--- config.mk ---
export PLATFORM = ihp-sg13g2
export DESIGN_NAME = pulse_gate_burst
export DESIGN_NICKNAME = d
export VERILOG_FILES = /design/src/rtl/pulse_gate_pkg.sv /design/src/rtl/pulse_gate_burst_channel.sv /design/src/rtl/pulse_gate_burst.sv
export SDC_FILE = /design/constraint.sdc
export NUM_CORES = 1
export LEC_CHECK = 0
export BUFFER_PORTS_ARGS = -buffer_cell sg13g2_buf_4
export CORE_AREA = 30 30 163 166
export CTS_CLUSTER_SIZE = 5
export DETAILED_ROUTE_END_ITERATION = 6
export DIE_AREA = 0 0 193 196
export SLEW_MARGIN = 10
export SYNTH_ARGS = -nofsm -noshare
export SYNTH_HDL_FRONTEND = slang
export SYNTH_SLANG_ARGS = --single-unit
--- constraint.sdc ---
create_clock -name clock -period 3.5 [get_ports clock]
set_clock_uncertainty 0.1 [all_clocks]
set_input_delay 0.525 -clock clock [delete_from_list [all_inputs] [get_ports clock]]
set_output_delay 0.525 -clock clock [all_outputs]
set_load 0.01 [all_outputs]
--- src/rtl/pulse_gate_pkg.sv ---
// Shared state encoding and level helpers for the multi-channel pulse gate.
package pulse_gate_pkg;

  typedef enum logic [1:0] {
    OPEN   = 2'd0,
    CLOSED = 2'd1,
    BURST  = 2'd2
  } gate_state_e;

  function automatic logic inactive_level(input logic active_level);
    return ~active_level;
  endfunction

endpackage

--- src/rtl/pulse_gate_burst_channel.sv ---
// One gated pulse channel: level gate, counted burst, pending flag and optional
// dropped-pulse statistics (PULSE_GATE_BURST_STATS_EN).
module pulse_gate_burst_channel
  import pulse_gate_pkg::*;
#(
  parameter int unsigned COUNT_WIDTH        = 8,
  parameter logic        PULSE_ACTIVE_LEVEL = 1'b1
) (
  input  logic                   clock,
  input  logic                   clear,
  input  logic                   clock_enable,
  input  logic                   pulse_in,
  input  logic                   gate_pulse,
  input  logic                   burst_load,
  input  logic [COUNT_WIDTH-1:0] burst_count,
  output logic                   pulse_out,
  output logic                   gate_state,
  output logic                   burst_busy,
  output logic                   burst_done,
  output logic [COUNT_WIDTH-1:0] dropped_count
);

  localparam logic INACTIVE = inactive_level(PULSE_ACTIVE_LEVEL);

  gate_state_e            state_q, state_d;
  logic                   pending_q, pending_d;
  logic [COUNT_WIDTH-1:0] count_q, count_d;
  logic                   prev_in_q;
  logic                   done_q, done_d;
  logic                   in_idle;
  logic                   pulse_end;

  assign in_idle   = (pulse_in == INACTIVE);
  assign pulse_end = (prev_in_q != INACTIVE) && in_idle;

  // Next-state: gate changes and burst entry only land on inactive cycles.
  always_comb begin
    state_d   = state_q;
    pending_d = pending_q;
    count_d   = count_q;
    done_d    = 1'b0;
    if (burst_load && !burst_busy && (burst_count != '0)) begin
      pending_d = 1'b1;
      count_d   = burst_count;
    end
    case (state_q)
      BURST: begin
        if (pulse_end) begin
          count_d = count_q - COUNT_WIDTH'(1);
          if (count_q == COUNT_WIDTH'(1)) begin
            state_d = gate_pulse ? CLOSED : OPEN;
            done_d  = 1'b1;
          end
        end
      end
      default: begin
        if (in_idle) begin
          if (pending_q) begin
            state_d   = BURST;
            pending_d = 1'b0;
          end else begin
            state_d = gate_pulse ? CLOSED : OPEN;
          end
        end
      end
    endcase
  end

  // A stalled cycle ends a done pulse rather than stretching it.
  always_ff @(posedge clock or posedge clear) begin
    if (clear) begin
      state_q   <= OPEN;
      pending_q <= 1'b0;
      count_q   <= '0;
      prev_in_q <= INACTIVE;
      done_q    <= 1'b0;
    end else begin
      if (clock_enable) begin
        state_q   <= state_d;
        pending_q <= pending_d;
        count_q   <= count_d;
        prev_in_q <= pulse_in;
      end
      done_q <= clock_enable & done_d;
    end
  end

  assign pulse_out  = (state_q != CLOSED) ? pulse_in : INACTIVE;
  assign gate_state = (state_q == CLOSED);
  assign burst_busy = pending_q | (state_q == BURST);
  assign burst_done = done_q;

`ifdef PULSE_GATE_BURST_STATS_EN
  logic [COUNT_WIDTH-1:0] dropped_q;

  // Saturating count of whole pulses swallowed while closed.
  always_ff @(posedge clock or posedge clear) begin
    if (clear) begin
      dropped_q <= '0;
    end else if (clock_enable && (state_q == CLOSED) && pulse_end && (dropped_q != '1)) begin
      dropped_q <= dropped_q + COUNT_WIDTH'(1);
    end
  end

  assign dropped_count = dropped_q;
`else
  assign dropped_count = '0;
`endif

endmodule

--- src/rtl/pulse_gate_burst.sv ---
// Multi-channel non-truncating pulse gate with counted bursts; optional
// per-channel dropped-pulse statistics under PULSE_GATE_BURST_STATS_EN.
module pulse_gate_burst
  import pulse_gate_pkg::*;
#(
  parameter int unsigned CHANNELS           = 4,
  parameter int unsigned COUNT_WIDTH        = 8,
  parameter logic        PULSE_ACTIVE_LEVEL = 1'b1
) (
  input  logic                            clock,
  input  logic                            clear,
  input  logic                            clock_enable,
  input  logic [CHANNELS-1:0]             pulses_in,
  input  logic [CHANNELS-1:0]             gate_pulses,
  input  logic [CHANNELS-1:0]             burst_load,
  input  logic [CHANNELS*COUNT_WIDTH-1:0] burst_count,
  output logic [CHANNELS-1:0]             pulses_out,
  output logic [CHANNELS-1:0]             gate_state,
  output logic [CHANNELS-1:0]             burst_busy,
  output logic [CHANNELS-1:0]             burst_done,
  output logic [CHANNELS*COUNT_WIDTH-1:0] dropped_count
);

  for (genvar c = 0; c < CHANNELS; c++) begin : g_ch
    pulse_gate_burst_channel #(
      .COUNT_WIDTH       (COUNT_WIDTH),
      .PULSE_ACTIVE_LEVEL(PULSE_ACTIVE_LEVEL)
    ) u_ch (
      .clock        (clock),
      .clear        (clear),
      .clock_enable (clock_enable),
      .pulse_in     (pulses_in[c]),
      .gate_pulse   (gate_pulses[c]),
      .burst_load   (burst_load[c]),
      .burst_count  (burst_count[c*COUNT_WIDTH +: COUNT_WIDTH]),
      .pulse_out    (pulses_out[c]),
      .gate_state   (gate_state[c]),
      .burst_busy   (burst_busy[c]),
      .burst_done   (burst_done[c]),
      .dropped_count(dropped_count[c*COUNT_WIDTH +: COUNT_WIDTH])
    );
  end

endmodule

--- ihp-sg13g2_excerpts/config.mk ---
# From ihp-sg13g2/config.mk (excerpt)
# A value set with ?= is a default, which the design's own settings replace.
export DONT_USE_CELLS += \
sg13g2_lgcp_1 \
sg13g2_sighold \
sg13g2_slgcp_1 \
sg13g2_dfrbp_2
export MIN_ROUTING_LAYER    ?= Metal2
export MAX_ROUTING_LAYER    ?= Metal5
--- ihp-sg13g2_excerpts/tech.lef ---
# From ihp-sg13g2/lef/sg13g2_tech.lef (excerpt)
LAYER Metal1
  TYPE ROUTING ;
  DIRECTION HORIZONTAL ;
  PITCH 0.42 ;
  WIDTH 0.16 ;
END Metal1
LAYER Metal2
  TYPE ROUTING ;
  DIRECTION VERTICAL ;
  PITCH 0.48 ;
  WIDTH 0.20 ;
END Metal2
LAYER Metal3
  TYPE ROUTING ;
  DIRECTION HORIZONTAL ;
  PITCH 0.42 ;
  WIDTH 0.20 ;
END Metal3
LAYER Metal4
  TYPE ROUTING ;
  DIRECTION VERTICAL ;
  PITCH 0.48 ;
  WIDTH 0.20 ;
END Metal4
LAYER Metal5
  TYPE ROUTING ;
  DIRECTION HORIZONTAL ;
  PITCH 0.42 ;
  WIDTH 0.20 ;
END Metal5
# From ihp-sg13g2/lef/sg13g2_stdcell.lef (excerpt)
SITE CoreSite
  CLASS CORE ;
  SIZE 0.48 BY 3.78 ;
END CoreSite
--- ihp-sg13g2_excerpts/setRC.tcl ---
# From ihp-sg13g2/setRC.tcl (excerpt)
# kohm/um and pF/um, for estimates until the routed wires are extracted.
set_layer_rc -layer Metal2 -resistance 2.53519E-03 -capacitance 1.69121E-04
set_layer_rc -layer Metal3 -resistance 1.54329E-03 -capacitance 1.82832E-04
set_layer_rc -layer Metal4 -resistance 6.31424E-04 -capacitance 1.66454E-04
set_layer_rc -layer Metal5 -resistance 6.84051E-04 -capacitance 8.57431E-05
set_wire_rc -signal -resistance 2.07259E-03 -capacitance 1.73072E-04
set_wire_rc -clock -resistance 2.48603E-03 -capacitance 1.44812E-04
--- ihp-sg13g2_excerpts/cells.lib ---
/* Parts of the Liberty data used for synthesis and timing (excerpt, values as in the source).
   Cells: for some kinds of gate, the type with the most instances after synthesis of run 1. It also
   covers part of the worst setup path after synthesis of run 1. Some of that path's arcs have their
   delay table, in full. Of an arc's conditions, only those that set its delay on the path are kept.
   Everything else is left out. */
/* ihp-sg13g2/lib/sg13g2_stdcell_typ_1p20V_25C.lib */
library (sg13g2_stdcell_typ_1p20V_25C) {
  delay_model : table_lookup;
  capacitive_load_unit (1,pf);
  leakage_power_unit : "1pW";
  time_unit : "1ns";
  voltage_unit : "1V";
  nom_temperature : 25;
  nom_voltage : 1.2;
  operating_conditions (sg13g2_stdcell_typ_1p20V_25C) {
    process : 1;
    temperature : 25;
    voltage : 1.2;
  }
  lu_table_template (TIMING_DELAY_7x7ds1) {
    variable_1 : input_net_transition;
    variable_2 : total_output_net_capacitance;
  }
  cell (sg13g2_a21oi_1) {
    area : 9.072;
    cell_leakage_power : 114.477;
    pin (Y) {
      direction : "output";
      function : "!((A1*A2)+B1)";
    }
    pin (A1) {
      direction : "input";
      capacitance : 0.00301392;
      rise_capacitance : 0.00298592;
      fall_capacitance : 0.00304192;
    }
    pin (A2) {
      direction : "input";
      capacitance : 0.00304949;
      rise_capacitance : 0.00309582;
      fall_capacitance : 0.00300316;
    }
    pin (B1) {
      direction : "input";
      capacitance : 0.00287829;
      rise_capacitance : 0.0029488;
      fall_capacitance : 0.00280779;
    }
  }
  cell (sg13g2_a221oi_1) {
    area : 14.5152;
    pin (Y) {
      direction : "output";
      function : "!((A1*A2)+(B1*B2)+C1)";
      timing () {
        related_pin : "B2";
        timing_sense : negative_unate;
        timing_type : combinational;
        when : "(A1 * !A2 * B1 * !C1)";
        cell_rise (TIMING_DELAY_7x7ds1) {
          index_1 ("0.0186, 0.0966, 0.174, 0.3294, 0.6408, 1.263, 2.5074");
          index_2 ("0.001, 0.0234, 0.039, 0.0648, 0.108, 0.18, 0.3");
          values ( \
            "0.107336, 0.3069, 0.444153, 0.670791, 1.05023, 1.68157, 2.73412", \
            "0.136267, 0.33759, 0.475176, 0.70241, 1.08132, 1.71433, 2.76564", \
            "0.157489, 0.364341, 0.502094, 0.729024, 1.10886, 1.74051, 2.79396", \
            "0.190059, 0.415989, 0.55627, 0.784059, 1.16386, 1.79589, 2.8489", \
            "0.23475, 0.5061, 0.657984, 0.894278, 1.27707, 1.90975, 2.9628", \
            "0.292029, 0.639331, 0.81966, 1.08393, 1.48967, 2.13348, 3.18669", \
            "0.375875, 0.83052, 1.06028, 1.38107, 1.84952, 2.54799, 3.6347" \
          );
        }
      }
    }
    pin (A1) {
      direction : "input";
      capacitance : 0.00296655;
      rise_capacitance : 0.00294125;
      fall_capacitance : 0.00299185;
    }
    pin (A2) {
      direction : "input";
      capacitance : 0.00300247;
      rise_capacitance : 0.00305076;
      fall_capacitance : 0.00295419;
    }
    pin (B1) {
      direction : "input";
      capacitance : 0.00292453;
      rise_capacitance : 0.00291621;
      fall_capacitance : 0.00293285;
    }
    pin (B2) {
      direction : "input";
      capacitance : 0.00302059;
      rise_capacitance : 0.00308525;
      fall_capacitance : 0.00295594;
    }
    pin (C1) {
      direction : "input";
      capacitance : 0.0028559;
      rise_capacitance : 0.00293337;
      fall_capacitance : 0.00277843;
    }
  }
  cell (sg13g2_buf_1) {
    area : 7.2576;
    cell_leakage_power : 110.317;
    pin (X) {
      direction : "output";
      function : "A";
    }
    pin (A) {
      direction : "input";
      capacitance : 0.00226339;
      rise_capacitance : 0.00229273;
      fall_capacitance : 0.00223405;
    }
  }
  cell (sg13g2_dfrbpq_1) {
    area : 48.9888;
    cell_leakage_power : 510.516;
    pin (Q) {
      direction : "output";
      function : "IQ";
    }
    pin (CLK) {
      direction : "input";
      capacitance : 0.00276968;
      rise_capacitance : 0.00296935;
      fall_capacitance : 0.00253673;
    }
    pin (D) {
      direction : "input";
      capacitance : 0.00141962;
      rise_capacitance : 0.00140953;
      fall_capacitance : 0.00142972;
    }
    pin (RESET_B) {
      direction : "input";
      capacitance : 0.00508666;
      rise_capacitance : 0.00509659;
      fall_capacitance : 0.00507838;
    }
    ff (IQ,IQN) {
      clear : "RESET_B'";
      clocked_on : "CLK";
      next_state : "D";
    }
  }
  cell (sg13g2_nor4_2) {
    area : 21.7728;
    pin (Y) {
      direction : "output";
      function : "!(A+B+C+D)";
      timing () {
        related_pin : "B";
        timing_sense : negative_unate;
        timing_type : combinational;
        cell_fall (TIMING_DELAY_7x7ds1) {
          index_1 ("0.0186, 0.0966, 0.174, 0.3294, 0.6408, 1.263, 2.5074");
          index_2 ("0.001, 0.0468, 0.078, 0.1296, 0.216, 0.36, 0.6");
          values ( \
            "0.028477, 0.0832335, 0.11843, 0.176094, 0.272404, 0.431911, 0.697676", \
            "0.0602531, 0.130685, 0.167733, 0.226123, 0.322255, 0.481884, 0.747761", \
            "0.0791979, 0.167678, 0.210402, 0.273212, 0.371287, 0.531, 0.796715", \
            "0.105038, 0.224296, 0.277721, 0.353079, 0.462054, 0.627337, 0.894079", \
            "0.139301, 0.306882, 0.380003, 0.477887, 0.613132, 0.804053, 1.08736", \
            "0.180676, 0.422339, 0.525654, 0.660661, 0.842852, 1.08615, 1.4235", \
            "0.22512, 0.567489, 0.719899, 0.916902, 1.16986, 1.50646, 1.94619" \
          );
        }
      }
    }
    pin (A) {
      direction : "input";
      capacitance : 0.00575888;
      rise_capacitance : 0.00569235;
      fall_capacitance : 0.0058254;
    }
    pin (B) {
      direction : "input";
      capacitance : 0.00571716;
      rise_capacitance : 0.00569981;
      fall_capacitance : 0.0057345;
    }
    pin (C) {
      direction : "input";
      capacitance : 0.00567206;
      rise_capacitance : 0.00570015;
      fall_capacitance : 0.00564397;
    }
    pin (D) {
      direction : "input";
      capacitance : 0.00553397;
      rise_capacitance : 0.00571868;
      fall_capacitance : 0.00534926;
    }
  }
  cell (sg13g2_o21ai_1) {
    area : 9.072;
    cell_leakage_power : 126.64;
    pin (Y) {
      direction : "output";
      function : "!((A1+A2)*B1)";
      timing () {
        related_pin : "A2";
        timing_sense : negative_unate;
        timing_type : combinational;
        cell_fall (TIMING_DELAY_7x7ds1) {
          index_1 ("0.0186, 0.0966, 0.174, 0.3294, 0.6408, 1.263, 2.5074");
          index_2 ("0.001, 0.0234, 0.039, 0.0648, 0.108, 0.18, 0.3");
          values ( \
            "0.0393224, 0.133673, 0.19786, 0.304057, 0.481726, 0.777599, 1.27088", \
            "0.0625656, 0.168741, 0.233757, 0.340186, 0.518086, 0.81456, 1.30742", \
            "0.0752713, 0.197652, 0.26575, 0.373535, 0.551716, 0.848064, 1.34173", \
            "0.0903018, 0.244209, 0.320506, 0.435625, 0.617644, 0.914489, 1.40805", \
            "0.105905, 0.314431, 0.408094, 0.540585, 0.739224, 1.04678, 1.54334", \
            "0.119384, 0.412472, 0.536391, 0.703169, 0.938571, 1.28172, 1.80436", \
            "0.127418, 0.532428, 0.707497, 0.935265, 1.23622, 1.65535, 2.25106" \
          );
        }
      }
    }
    pin (A1) {
      direction : "input";
      capacitance : 0.00337155;
      rise_capacitance : 0.00346418;
      fall_capacitance : 0.00327892;
    }
    pin (A2) {
      direction : "input";
      capacitance : 0.0033406;
      rise_capacitance : 0.00352754;
      fall_capacitance : 0.00315366;
    }
    pin (B1) {
      direction : "input";
      capacitance : 0.00320963;
      rise_capacitance : 0.00329962;
      fall_capacitance : 0.00311964;
    }
  }
}
-- Yosys cells after proc, flatten, opt, wreduce, memory -nomap -nowiden
Cells that the tools add are included.
- $add $sub $neg: 4
- multiplexer cells: 68
- reduce and logical (&&, ||, !) cells: 24
- bitwise logic cells: 12
- equal/unequal tests: 28
- operator list (cell ; count):
    $mux 8 ; 12
    $mux 2 ; 20
    $mux 1 ; 36
    $eq 8x1->1 const B ; 4
    $ne 2x1->1 const B ; 16
    $reduce_bool 8->1 ; 4
    $sub 8x1->8 const B ; 4
    $reduce_and 4->1 ; 4
    $logic_and 1x1->1 ; 12
    $eq 2x1->1 const B ; 4
    $eq 2x2->1 const B ; 4
    $and 1x1->1 ; 4
    $logic_not 1->1 ; 4
    $not 1->1 ; 4
    $or 1x1->1 ; 4
- register bits: 52
- input port bits: 47

-- Logic depth before layout (Yosys ltp)
Gate-level depths: netlist of run 1.
- depth after elaboration: 9
- depth in mapped cells: 7
- depth with buffers taken out: 5

-- Modules after synthesis
A second synthesis of run 1 with hierarchy kept.
- cell total of the unflattened synthesis: 405
- area, all modules: 6062.9 sq um
- modules (own cells, without submodules) (module ; sequential area each (sq um) ; cells each ; area an instance (sq um) ; times used):
    pulse_gate_burst_channel (g_ch[0].u_ch ...) ; 636.9 ; 96 ; 1438.6 ; 3
    pulse_gate_burst_channel (g_ch[3].u_ch) ; 636.9 ; 117 ; 1747.2 ; 1

-- Least setup slack after synthesis of run 1
No wires, ideal clock.
- path kind: input port to flip-flop
- start point: in burst_count[3]
- end point: reg g_ch[0].u_ch.count_q[5]
- stages on the path: 5
- path buffers: 0
- required time: 3278 ps
- data arrival time: 1224 ps
- setup slack: 2053 ps
- setup time: 122 ps
- path through: nor4_2 a221oi_1 nand2_2 a221oi_1 o21ai_1
- cells in the longest elaborated chain, start to end: 5
- ends and longest elaborated chain (item ; line ; RTL):
    start, declared ; pulse_gate_burst.sv:16 ; input logic [CHANNELS*COUNT_WIDTH-1:0] burst_count,
    $reduce_bool 8->1 * ; pulse_gate_burst_channel.sv:42 ; if (burst_load && !burst_busy && (burst_count != '0)) begin
    $logic_and 1x1->1 * ; pulse_gate_burst_channel.sv:42 ;
    $mux 8 * ; pulse_gate_burst_channel.sv:42 ;
    $mux 8 ; pulse_gate_burst_channel.sv:48 ; if (pulse_end) begin
    $mux 8 * ; pulse_gate_burst_channel.sv:46 ; case (state_q)
    end signal, assigned ; pulse_gate_burst_channel.sv:81 ; count_q <= count_d;
    end, declared ; pulse_gate_burst_channel.sv:27 ; logic [COUNT_WIDTH-1:0] count_q, count_d;
Mark *: on every way between the ends. The rest lies on a longest branch, timed or not.
A chain may end at the register's enable or synchronous reset.

-- Worst setup path after layout of run 1
- start point: in pulses_in[0]
- end point: reg g_ch[0].u_ch.count_q[5]
- cells in the longest elaborated chain, start to end: 4
- ends and longest elaborated chain (item ; line ; RTL):
    start, declared ; pulse_gate_burst.sv:13 ; input logic [CHANNELS-1:0] pulses_in,
    $not 1->1 ; pulse_gate_burst_channel.sv:33 ; assign in_idle = (pulse_in == INACTIVE);
    $logic_and 1x1->1 ; pulse_gate_burst_channel.sv:34 ; assign pulse_end = (prev_in_q != INACTIVE) && in_idle;
    $mux 8 ; pulse_gate_burst_channel.sv:48 ;
    $mux 8 ; pulse_gate_burst_channel.sv:46 ;
No other way between the ends.

-- The excerpt's cells in the synthesized netlist of run 1
- instances and area (cell ; count ; total area (sq um)):
    buf_1 ; 56 ; 406.4
    dfrbpq_1 ; 52 ; 2547.4
    o21ai_1 ; 52 ; 471.7
    a21oi_1 ; 30 ; 272.2
    a221oi_1 ; 7 ; 101.6
    nor4_2 ; 5 ; 108.9
    other types (28) ; 232 ; 2167.4
    all cells ; 434 ; 6075.6

-- Slew, load and delay along the worst setup path after synthesis of run 1
No wires, ideal clock.
- path kind: input port to flip-flop
- input arrival: 0.5250 ns
- arc by arc (cell ; arc ; transitions ; input transition (ns) ; output load (pF) ; arc delay (ns) ; arrival at the output (ns)):
    nor4_2 ; B -> Y ; rise -> fall ; 0.0000 ; 0.0058 ; 0.0263 ; 0.5513
    a221oi_1 ; B2 -> Y ; fall -> rise ; 0.0244 ; 0.0189 ; 0.2688 ; 0.8200
    nand2_2 ; B -> Y ; rise -> fall ; 0.3008 ; 0.0256 ; 0.1703 ; 0.9903
    a221oi_1 ; B2 -> Y ; fall -> rise ; 0.1194 ; 0.0035 ; 0.1654 ; 1.1558
    o21ai_1 ; A2 -> Y ; rise -> fall ; 0.1192 ; 0.0014 ; 0.0684 ; 1.2242
- data arrival time: 1.2242 ns
- required time: 3.2776 ns
- setup slack: 2.0535 ns

==> flow_metrics.py, run 1 <==
metrics = {
    "status": {
        "status": "finished, final reports clean",
    },
    "synthesis": {
        "yosys.area.top_type": "dfrbpq_1",
        "yosysMostFrequentCell": "buf_1",
        "yosys.cell_types.count": 34,
        "ys_top_cells_by_area": "dfrbpq_1 (42%), o21ai_1 (7.8%), buf_1 (6.7%), a21oi_1 (4.5%), a22oi_1 (3.9%)",
        "syn_area_per_cell_um2": 14.0,
        "netlist.area_leader.share_pct": 41.9,
        "synth_common_cells": "buf_1 (56), dfrbpq_1 (52), o21ai_1 (52)",
        "synth_cells": 434,
        "ys_seq_area_share_pct": 41.9,
        "yosysWarnings": 1,
        "ys_ff_latch": 52,
        "ys.flop_type": "dfrbpq_1",
        "syn-cell-area_um2": 6080,
    },
    "timing": {
        "final.setup.tns_ns": 0,
        "post-route-period-util_pct": 44.2,
        "max_freq_ghz": 0.646,
        "maxSlewHeadroom_pct": 86.1,
        "layout_setup_ws_ns": 1.95,
        "hold_slack_ns": 0.210,
        "finalHoldViolCount": 0,
        "worst_pin_slew_ns": 0.348,
        "rsz0062_at_grt": "no",
        "setup_viol": 0,
        "drv_fanout": 0,
        "drv_slew": 0,
        "min_period_ns": 1.55,
    },
    "placement": {
        "numPortBuffers": 62,
        "place_hpwl_mm": 11.4,
        "post-place-cells": 487,
        "pre_cts_slack_ns": 1.71,
        "gp_congestion": 0.555,
    },
    "worst_setup_path": {
        "required_ns": 3.52,
        "cp-end-kind": "register",
        "critical_path_class": "in2reg",
        "path_max_fanout": 7,
        "crit_arrival_ns": 1.56,
        "critical_path.startpoint_type": "primary input",
    },
    "global_route": {
        "antenna_found_initial": 0,
        "grt_max_degree": 9,
        "grt_pass1_wl_mm": 21.5,
        "overflow": 0,
        "grt_pass1_vias": 3298,
        "grtUsageTotal_pct": 4.96,
    },
    "cts": {
        "cts_root_buffer": "buf_4",
        "cts.hold.buffers_added": 0,
        "tritoncts": "done",
        "clkSinkCount": 52,
        "clk_path_buf_depth": 2,
        "clkLatencyLatePin_ns": 0.23,
        "postCtsSetupRepairBufs": 0,
        "cts_made_buffers": 9,
        "htree_levels": 3,
        "clkTransAtPathRegs_ns": 0.05,
        "cts-resized-gates": 0,
    },
    "floorplanning": {
        "die_w_um": 193,
        "initial_core_util_pct": 34.7,
        "core_um2": 17500,
        "die-area_um2": 37800,
        "io_pins": 95,
        "std_cell_rows": 35,
        "fp.dieH_um": 196,
        "tap_cells": 0,
    },
    "route": {
        "via_count": 3230,
        "route.detailed.vias_per_inst": 6.46,
        "wl_metal3_mm": 6.96,
        "wire_per_inst_um": 27.7,
        "first_pass_iters": 4,
        "drc": 0,
        "ant_nets": 0,
        "wl_metal4_um": 395,
        "drt-metal2-wl_mm": 6.48,
        "drt_wl_total_mm": 13.8,
        "drtIter0Drc": 153,
    },
    "pwr": {
        "ir_drop_uv": 2340,
        "cellPowerDensity_nw_per_um2": 282,
        "finalPower_mw": 1.99,
        "p_leak_nw": 683,
    },
    "cells_and_area": {
        "syn_to_final_growth_pct": 15.8,
        "n_antenna_cell": 0,
        "instances_no_fill": 500,
        "fin_nets": 545,
        "layout-drive-gt1-share_pct": 16.6,
    },
    "flow_run": {
        "cap_violations": 0,
    },
    "min_path": {
        "hp-class": "reg2reg",
    },
}
[where the power goes]
part	internal, mW	total, mW	switching, mW
Sequential	1.08	1.21	0.130
Clock	0.0984	0.230	0.131
Combinational	0.245	0.544	0.299
[routing by layer]
metal   part of all wire, %  global-route usage, %  vias to the layer above
Metal1                    -                      -                     1626
Metal2                   47                   11.2                     1513
Metal3                   50                   8.83                       91
Metal4                  2.9                      0                        0
Metal5                    0                      0                        -
[sequential cells by signal (all words and copies together) (netlist names)]
signal	flops
g_ch.u_ch.state_q	8
g_ch.u_ch.pending_q	4
g_ch.u_ch.burst_done	4
g_ch.u_ch.prev_in_q	4
g_ch.u_ch.count_q	32
[logic make-up (layout without fill, tap and decap cells)]
group / after synthesis / in the layout / share of synthesized area [%]
simple gates: 166 / 166 / 26.2
mux: 5 / 5 / 1.49
other cells: 1 / 32 / 0.119
compound gates: 121 / 121 / 19.9
flops: 52 / 52 / 41.9
buf+inv: 89 / 124 / 10.3
[area by class of cell]
class	count	area (um2)
tie cells	32	232
multi-input cells	292	2890
clock inverters	4	21.8
flip-flops and latches	52	2550
inverters	27	152
fillers	1124	10500
clock buffers	9	131
repair buffers	84	1060
[metrics by stage]
| step | cell area (um2) | util, % |
|---|---|---|
| global placement | 6890 | 39.3 |
| floorplan | 6300 | - |
| CTS | 7040 | 40.2 |
| finish | 7040 | 40.2 |
| global route | 7040 | 40.2 |
| detailed placement | 6890 | 39.3 |
[final timing paths]
| check | slack [ns] | cells after the start | start | to |
|---|---|---|---|---|
| worst min-delay path | 0.21 | 2 | g_ch[3].u_ch.count_q[7]$_DFFE_PP0P_ | g_ch[3].u_ch.count_q[7]$_DFFE_PP0P_ |
| worst max-delay path | 1.95 | 7 | pulses_in[0] | g_ch[0].u_ch.count_q[5]$_DFFE_PP0P_ |
| worst max register to register | 2.02 | 6 | g_ch[0].u_ch.state_q[1]$_DFFE_PP0P_ | g_ch[0].u_ch.count_q[5]$_DFFE_PP0P_ |
| worst min register to register | 0.21 | 2 | g_ch[3].u_ch.count_q[7]$_DFFE_PP0P_ | g_ch[3].u_ch.count_q[7]$_DFFE_PP0P_ |
| max in group asynchronous | 2.02 | 5 | clear | g_ch[3].u_ch.count_q[6]$_DFFE_PP0P_ |
| min in group asynchronous | 0.53 | 2 | clear | g_ch[2].u_ch.count_q[1]$_DFFE_PP0P_ |
[critical path, cell delays in order]
cell and delay (ns):
buf_4 0.07, nand2b_1 0.15, nor4_2 0.28, buf_1 0.21, nand3_1 0.11, a221oi_1 0.15
o21ai_1 0.08
[cell usage in the layout, fill, tap and decap left out, types with 4 or more instances in the layout]
master    Yosys  final
inv_1        26     30
nand4_1       4      4
nand3b_1      4      4
nor2_1       25     25
and4_1        4      4
buf_1        56     22
nor4_2        5      5
and3_1        4      4
o21ai_1      52     52
nand2b_1     19     19
nor4_1       10     10
dfrbpq_1     52     52
and2_1        8      8
nor2b_1      15     15
or2_1         7      7
a21oi_1      30     30
buf_4         0     71
tielo         1     32
a221oi_1      7      7
a21o_1       10     10
a22oi_1      22     22
nand3_1      18     18
nor3_1       10     10
nand2_1      25     25
mux2_1        5      5
Note: power is estimated with default switching activity, not from simulation.
==> inputs of run 2 (changes only) <==
- clock period: 3.5 -> 1.45 ns (I/O delays scaled with it)
==> run 2 against run 1 <==
Against the previous run:
- utilization rose by 0.63 points
- critical path depth down 1
- final cell count up 2.0%
- power is 140% higher
- first-iteration DRC count grew 7.2%
- die area unchanged
- via count decreased by 1.2%
- clock power is 150% higher
- routed wire length grew 0.69%
- cell area up 1.6%
- worst hold slack worse by 0.15 ns
- critical path type is now reg2reg
- largest power group unchanged
==> flow_metrics.py, run 2 (same netlist as run 1, synthesis figures left out) <==
metrics = {
    "global_route": {
        "antenna_found_initial": 0,
        "grtUsageTotal_pct": 4.96,
        "grt_max_degree": 9,
        "grt_pass1_vias": 3298,
        "overflow": 0,
        "grt_pass1_wl_mm": 21.5,
    },
    "cells_and_area": {
        "final_common_cell": "buf_4",
        "n_antenna_cell": 0,
        "layout-drive-gt1-share_pct": 18.0,
        "syn_to_final_growth_pct": 17.6,
        "fillCellCount": 1117,
        "largest_reg_flops": 32,
        "top_register": "g_ch.u_ch.count_q",
        "fin_nets": 555,
        "layout_common_cells": "buf_4 (71), o21ai_1 (52), dfrbpq_1 (52), tielo (32)",
        "reg.largest.list": "g_ch.u_ch.count_q (32), g_ch.u_ch.state_q (8)",
    },
    "placement": {
        "numPortBuffers": 62,
        "place_hpwl_mm": 11.6,
        "gp_congestion": 0.554,
    },
    "route": {
        "first_pass_iters": 4,
        "drtIter0Drc": 164,
        "ant_nets": 0,
        "drt-metal2-wl_mm": 6.60,
        "drc": 0,
        "via_count": 3192,
        "wl_metal4_um": 380,
        "wl_metal3_mm": 6.96,
        "wire_per_inst_um": 27.3,
        "drt_wl_total_mm": 13.9,
        "route.detailed.vias_per_inst": 6.26,
    },
    "cts": {
        "clkTransAtPathRegs_ns": 0.05,
        "cts_made_buffers": 9,
        "clkSinkCount": 52,
        "cts_root_buffer": "buf_4",
        "tritoncts": "done",
        "clk_path_buf_depth": 2,
        "clkLatencyLatePin_ns": 0.23,
        "htree_levels": 3,
    },
    "worst_setup_path": {
        "critical_path_class": "reg2reg",
        "rrSetupSlack_ns": 0.16,
        "required_ns": 1.46,
        "path_max_fanout": 8,
        "reg2regPathDepth": 6,
        "cp-end-kind": "register",
        "r2r_end": "g_ch[0].u_ch.count_q[2]$_DFFE_PP0P_",
        "critical_path.startpoint_type": "register",
        "r2r_start": "g_ch[0].u_ch.state_q[0]$_DFFE_PP0P_",
        "crit_arrival_ns": 1.30,
        "cp-startpoint": "g_ch[0].u_ch.state_q[0]$_DFFE_PP0P_",
        "worstSetupEndpoint": "g_ch[0].u_ch.count_q[2]$_DFFE_PP0P_",
    },
    "pwr": {
        "p_leak_nw": 679,
        "cellPowerDensity_nw_per_um2": 674,
        "finalPower_mw": 4.82,
        "ir_drop_uv": 4690,
    },
    "timing": {
        "maxSlewHeadroom_pct": 85.7,
        "post-route-period-util_pct": 89.2,
        "drv_slew": 0,
        "max_freq_ghz": 0.774,
        "hold_slack_ns": 0.0625,
        "min_period_ns": 1.29,
        "rsz0062_at_grt": "no",
        "finalHoldViolCount": 0,
        "setup_viol": 0,
        "final.setup.tns_ns": 0,
        "worst_pin_slew_ns": 0.358,
        "drv_fanout": 0,
    },
    "flow_run": {
        "cap_violations": 0,
    },
    "floorplanning": {
        "fp.dieH_um": 196,
        "tap_cells": 0,
        "std_cell_rows": 35,
        "core_um2": 17500,
        "initial_core_util_pct": 34.7,
        "die-area_um2": 37800,
        "io_pins": 95,
        "die_w_um": 193,
    },
    "min_path": {
        "hp-class": "in2reg",
    },
    "status": {
        "status": "finished, final reports clean",
    },
}
==> run 2: cell count changes in the layout (fill, tap and decap cells not counted), sizes merged <==
cell,previous run,this run
buf,93,103
==> run 2: area by class of cell <==
cell class / instances / area (um2) / area share (%)
clock buffer: 9 / 131 / 1.83
tie: 32 / 232 / 3.25
sequential: 52 / 2550 / 35.6
inverter: 27 / 152 / 2.13
timing repair buffer: 94 / 1160 / 16.2
multi-input combinational: 292 / 2900 / 40.6
clock inverter: 4 / 21.8 / 0.305
==> run 2: worst min-delay path by stage <==
stage / start / end / slack (ns) / depth (start not counted)
after detailed placement: g_ch[3].u_ch.count_q[5]$_DFFE_PP0P_ / g_ch[3].u_ch.count_q[5]$_DFFE_PP0P_ / 0.19 / 2
after floorplan: g_ch[3].u_ch.count_q[5]$_DFFE_PP0P_ / g_ch[3].u_ch.count_q[5]$_DFFE_PP0P_ / 0.17 / 2
after global placement: g_ch[3].u_ch.count_q[5]$_DFFE_PP0P_ / g_ch[3].u_ch.count_q[5]$_DFFE_PP0P_ / 0.18 / 2
after CTS: burst_count[30] / g_ch[3].u_ch.count_q[6]$_DFFE_PP0P_ / 0.05 / 3
final: burst_count[30] / g_ch[3].u_ch.count_q[6]$_DFFE_PP0P_ / 0.06 / 3
after global routing: burst_count[30] / g_ch[3].u_ch.count_q[6]$_DFFE_PP0P_ / 0.03 / 3
==> run 2: critical path, stage by stage, from the launching register on <==
cell and delay (ns):
dfrbpq_1 0.21, nand2b_2 0.18, nor4_2 0.23, buf_2 0.17, nand2_1 0.06, a221oi_1 0.16, a21oi_1 0.05
==> run 2: routing by layer <==
layer	GRT usage, %	vias to the layer above	share of wire, %
Metal1	-	1644	-
Metal2	11.1	1464	47
Metal3	8.92	84	50
Metal4	0	0	2.7
Metal5	0	-	0
==> run 2: power by group <==
part           total (mW)  internal (mW)  switching, mW
Sequential           2.92           2.61          0.309
Clock               0.569          0.238          0.330
Combinational        1.33          0.610          0.718
Total                4.82           3.46           1.36
==> run 2: through the flow <==
step / util (%) / setup WS, ns / cell area, um2 / instances
2_1_floorplan: - / 0.0145 / 6300 / 465
3_3_place_gp: 39.8 / 0.138 / 6980 / 497
3_5_place_dp: 39.8 / 0.125 / 6980 / 497
4_1_cts: 40.7 / 0.109 / 7140 / 510
5_1_grt: 40.8 / 0.00941 / 7150 / 510
6_report: 40.8 / 0.157 / 7150 / 510
==> run 2: repair_timing <==
| item | 4_1_cts | 5_1_grt |
|---|---|---|
| hold buffers | 0 | 0 |
| endpoints found under the hold margin | 0 | 0 |
| setup buffers | 0 | 0 |
| endpoints found under the setup margin | 0 | 5 |
| resized for setup | 0 | 3 |
==> inputs of run 3 (changes only) <==
- CORE_AREA: 30 30 163 166 -> 30 30 143 190
- DIE_AREA: 0 0 193 196 -> 0 0 173 220
==> run 3 against run 2 <==
Against the previous run:
- die area is 0.61% higher
- cell area increased by 0.79%
- count of clock-buffer cells in the layout did not move
- non-clock buffer count is 2 lower
- clock power is 45% higher
- critical path depth stayed put
==> flow_metrics.py, run 3 (same netlist as run 1, synthesis figures left out) <==
metrics = {
    "route": {
        "drt_wl_total_mm": 14.3,
        "route.detailed.vias_per_inst": 6.25,
        "via_count": 3174,
        "drtIter0Drc": 212,
        "ant_nets": 0,
        "wire_per_inst_um": 28.2,
        "drc": 0,
        "first_pass_iters": 4,
    },
    "cts": {
        "clkSinkCount": 52,
        "clkTransAtPathRegs_ns": 0.03,
        "cts-resized-gates": 0,
        "tritoncts": "done",
        "cts_made_buffers": 9,
        "clkLatencyLatePin_ns": 0.18,
        "postCtsSetupRepairBufs": 0,
        "cts.hold.buffers_added": 0,
        "clk_path_buf_depth": 2,
        "cts_root_buffer": "buf_8",
        "htree_levels": 3,
    },
    "timing": {
        "post-route-period-util_pct": 91.2,
        "drv_fanout": 0,
        "finalHoldViolCount": 0,
        "final.setup.tns_ns": 0,
        "maxSlewHeadroom_pct": 85.9,
        "drv_slew": 0,
        "worst_pin_slew_ns": 0.355,
        "rsz0062_at_grt": "no",
        "min_period_ns": 1.32,
        "setup_viol": 0,
        "max_freq_ghz": 0.756,
    },
    "worst_setup_path": {
        "worstPathCellList": "nand2b_2 -> nor4_2 -> buf_2 -> nand2_1 -> a221oi_1 -> a21oi_1",
        "cp-end-kind": "register",
        "slowest_stage": "nor4_2",
        "r2r_start": "g_ch[0].u_ch.state_q[0]$_DFFE_PP0P_",
        "critical_path_class": "reg2reg",
        "cp-startpoint": "g_ch[0].u_ch.state_q[0]$_DFFE_PP0P_",
        "crit_arrival_ns": 1.28,
        "critical_path.startpoint_type": "register",
        "required_ns": 1.41,
        "rrSetupSlack_ns": 0.13,
        "slowest_delay_ns": 0.27,
        "path_max_fanout": 8,
    },
    "pwr": {
        "p_switching_mw": 1.40,
        "power_frac_seq_pct": 57.7,
        "p_leak_nw": 697,
        "power.share.clock_pct": 16.2,
        "comb_power_share_pct": 26.1,
        "ir_drop_uv": 14800,
        "cellPowerDensity_nw_per_um2": 706,
        "switching_share_pct": 27.4,
        "finalPower_mw": 5.09,
        "internal-power_mw": 3.69,
    },
    "cells_and_area": {
        "final_common_cell": "buf_4",
        "reg.largest.list": "g_ch.u_ch.count_q (32), g_ch.u_ch.state_q (8)",
        "top_register": "g_ch.u_ch.count_q",
        "fillCellCount": 1145,
        "n_antenna_cell": 0,
        "layout-drive-gt1-share_pct": 17.7,
        "largest_reg_flops": 32,
        "fin_nets": 553,
        "layout_common_cells": "buf_4 (62), o21ai_1 (52), dfrbpq_1 (52), tielo (32)",
        "syn_to_final_growth_pct": 18.6,
        "fin_util_pct": 40.4,
    },
    "floorplanning": {
        "core_um2": 17800,
        "tap_cells": 0,
        "die-area_um2": 38100,
        "fp.dieH_um": 220,
        "die_w_um": 173,
        "io_pins": 95,
        "std_cell_rows": 42,
        "initial_core_util_pct": 34.1,
    },
    "global_route": {
        "antenna_found_initial": 0,
        "overflow": 0,
        "grtUsageTotal_pct": 5.08,
        "grt_pass1_vias": 3181,
        "grt_pass1_wl_mm": 21.8,
        "grt_max_degree": 9,
    },
    "placement": {
        "place_hpwl_mm": 11.9,
        "gp_congestion": 0.556,
        "numPortBuffers": 62,
    },
    "min_path": {
        "hp-class": "in2reg",
        "hp-start": "burst_count[30]",
    },
    "flow_run": {
        "cap_violations": 0,
    },
    "status": {
        "status": "finished, final reports clean",
    },
}
## run 3: worst max-delay path, delay by kind of cell, from the launching register on
family,cells,cell delay (ns)
and+or+nand+nor,3,0.51
DFF,1,0.20
AOI/OAI and AO/OA,2,0.20
buffers and inverters,1,0.19
## run 3: final timing paths
path / endpoint / depth (start not counted)
setup / recovery: g_ch[0].u_ch.count_q[2]$_DFFE_PP0P_ / 6
hold / removal: g_ch[3].u_ch.count_q[6]$_DFFE_PP0P_ / 3
setup reg to reg: g_ch[0].u_ch.count_q[2]$_DFFE_PP0P_ / 6
hold reg to reg: g_ch[3].u_ch.count_q[7]$_DFFE_PP0P_ / 2
max in group asynchronous: g_ch[3].u_ch.count_q[2]$_DFFE_PP0P_ / 4
min in group asynchronous: g_ch[0].u_ch.count_q[3]$_DFFE_PP0P_ / 2
## run 3: area by class of cell
class	instances	area [um2]	share of cell area, %
clock buffer	9	212	2.95
clock inverter	4	21.8	0.302
tie	32	232	3.22
multi-input combinational	292	2890	40.2
inverter	27	152	2.12
timing repair buffer	92	1140	15.9
sequential	52	2550	35.4
## run 3: power groups by stage
stage / registers [mW] / clock network (mW) / logic, mW
floorplan: 2.86 / 0 / 0.956
global placement: 2.94 / 0 / 1.29
detailed placement: 2.95 / 0 / 1.31
CTS: 2.93 / 0.852 / 1.32
global route: 2.98 / 0.912 / 1.48
finish: 2.94 / 0.827 / 1.33
## run 3: per-stage QoR
stage          std cells  hold slack, ns  area, um2  setup slack, ns
4_1_cts              508          0.0960       7200            0.130
6_report             508           0.110       7200            0.127
3_3_place_gp         495           0.185       6970            0.155
3_5_place_dp         495           0.186       6970            0.125
2_1_floorplan        465           0.168       6300           0.0145
5_1_grt              508          0.0989       7200           0.0425
## run 3: layer usage
metal   vias to the layer above  wire length (um)  global-route usage (%)
Metal2                     1446              7510                    13.2
Metal3                       84              6340                    7.69
Metal4                        0               464                   0.129
Metal5                        -                 0                       0
Metal1                     1644                 -                       -
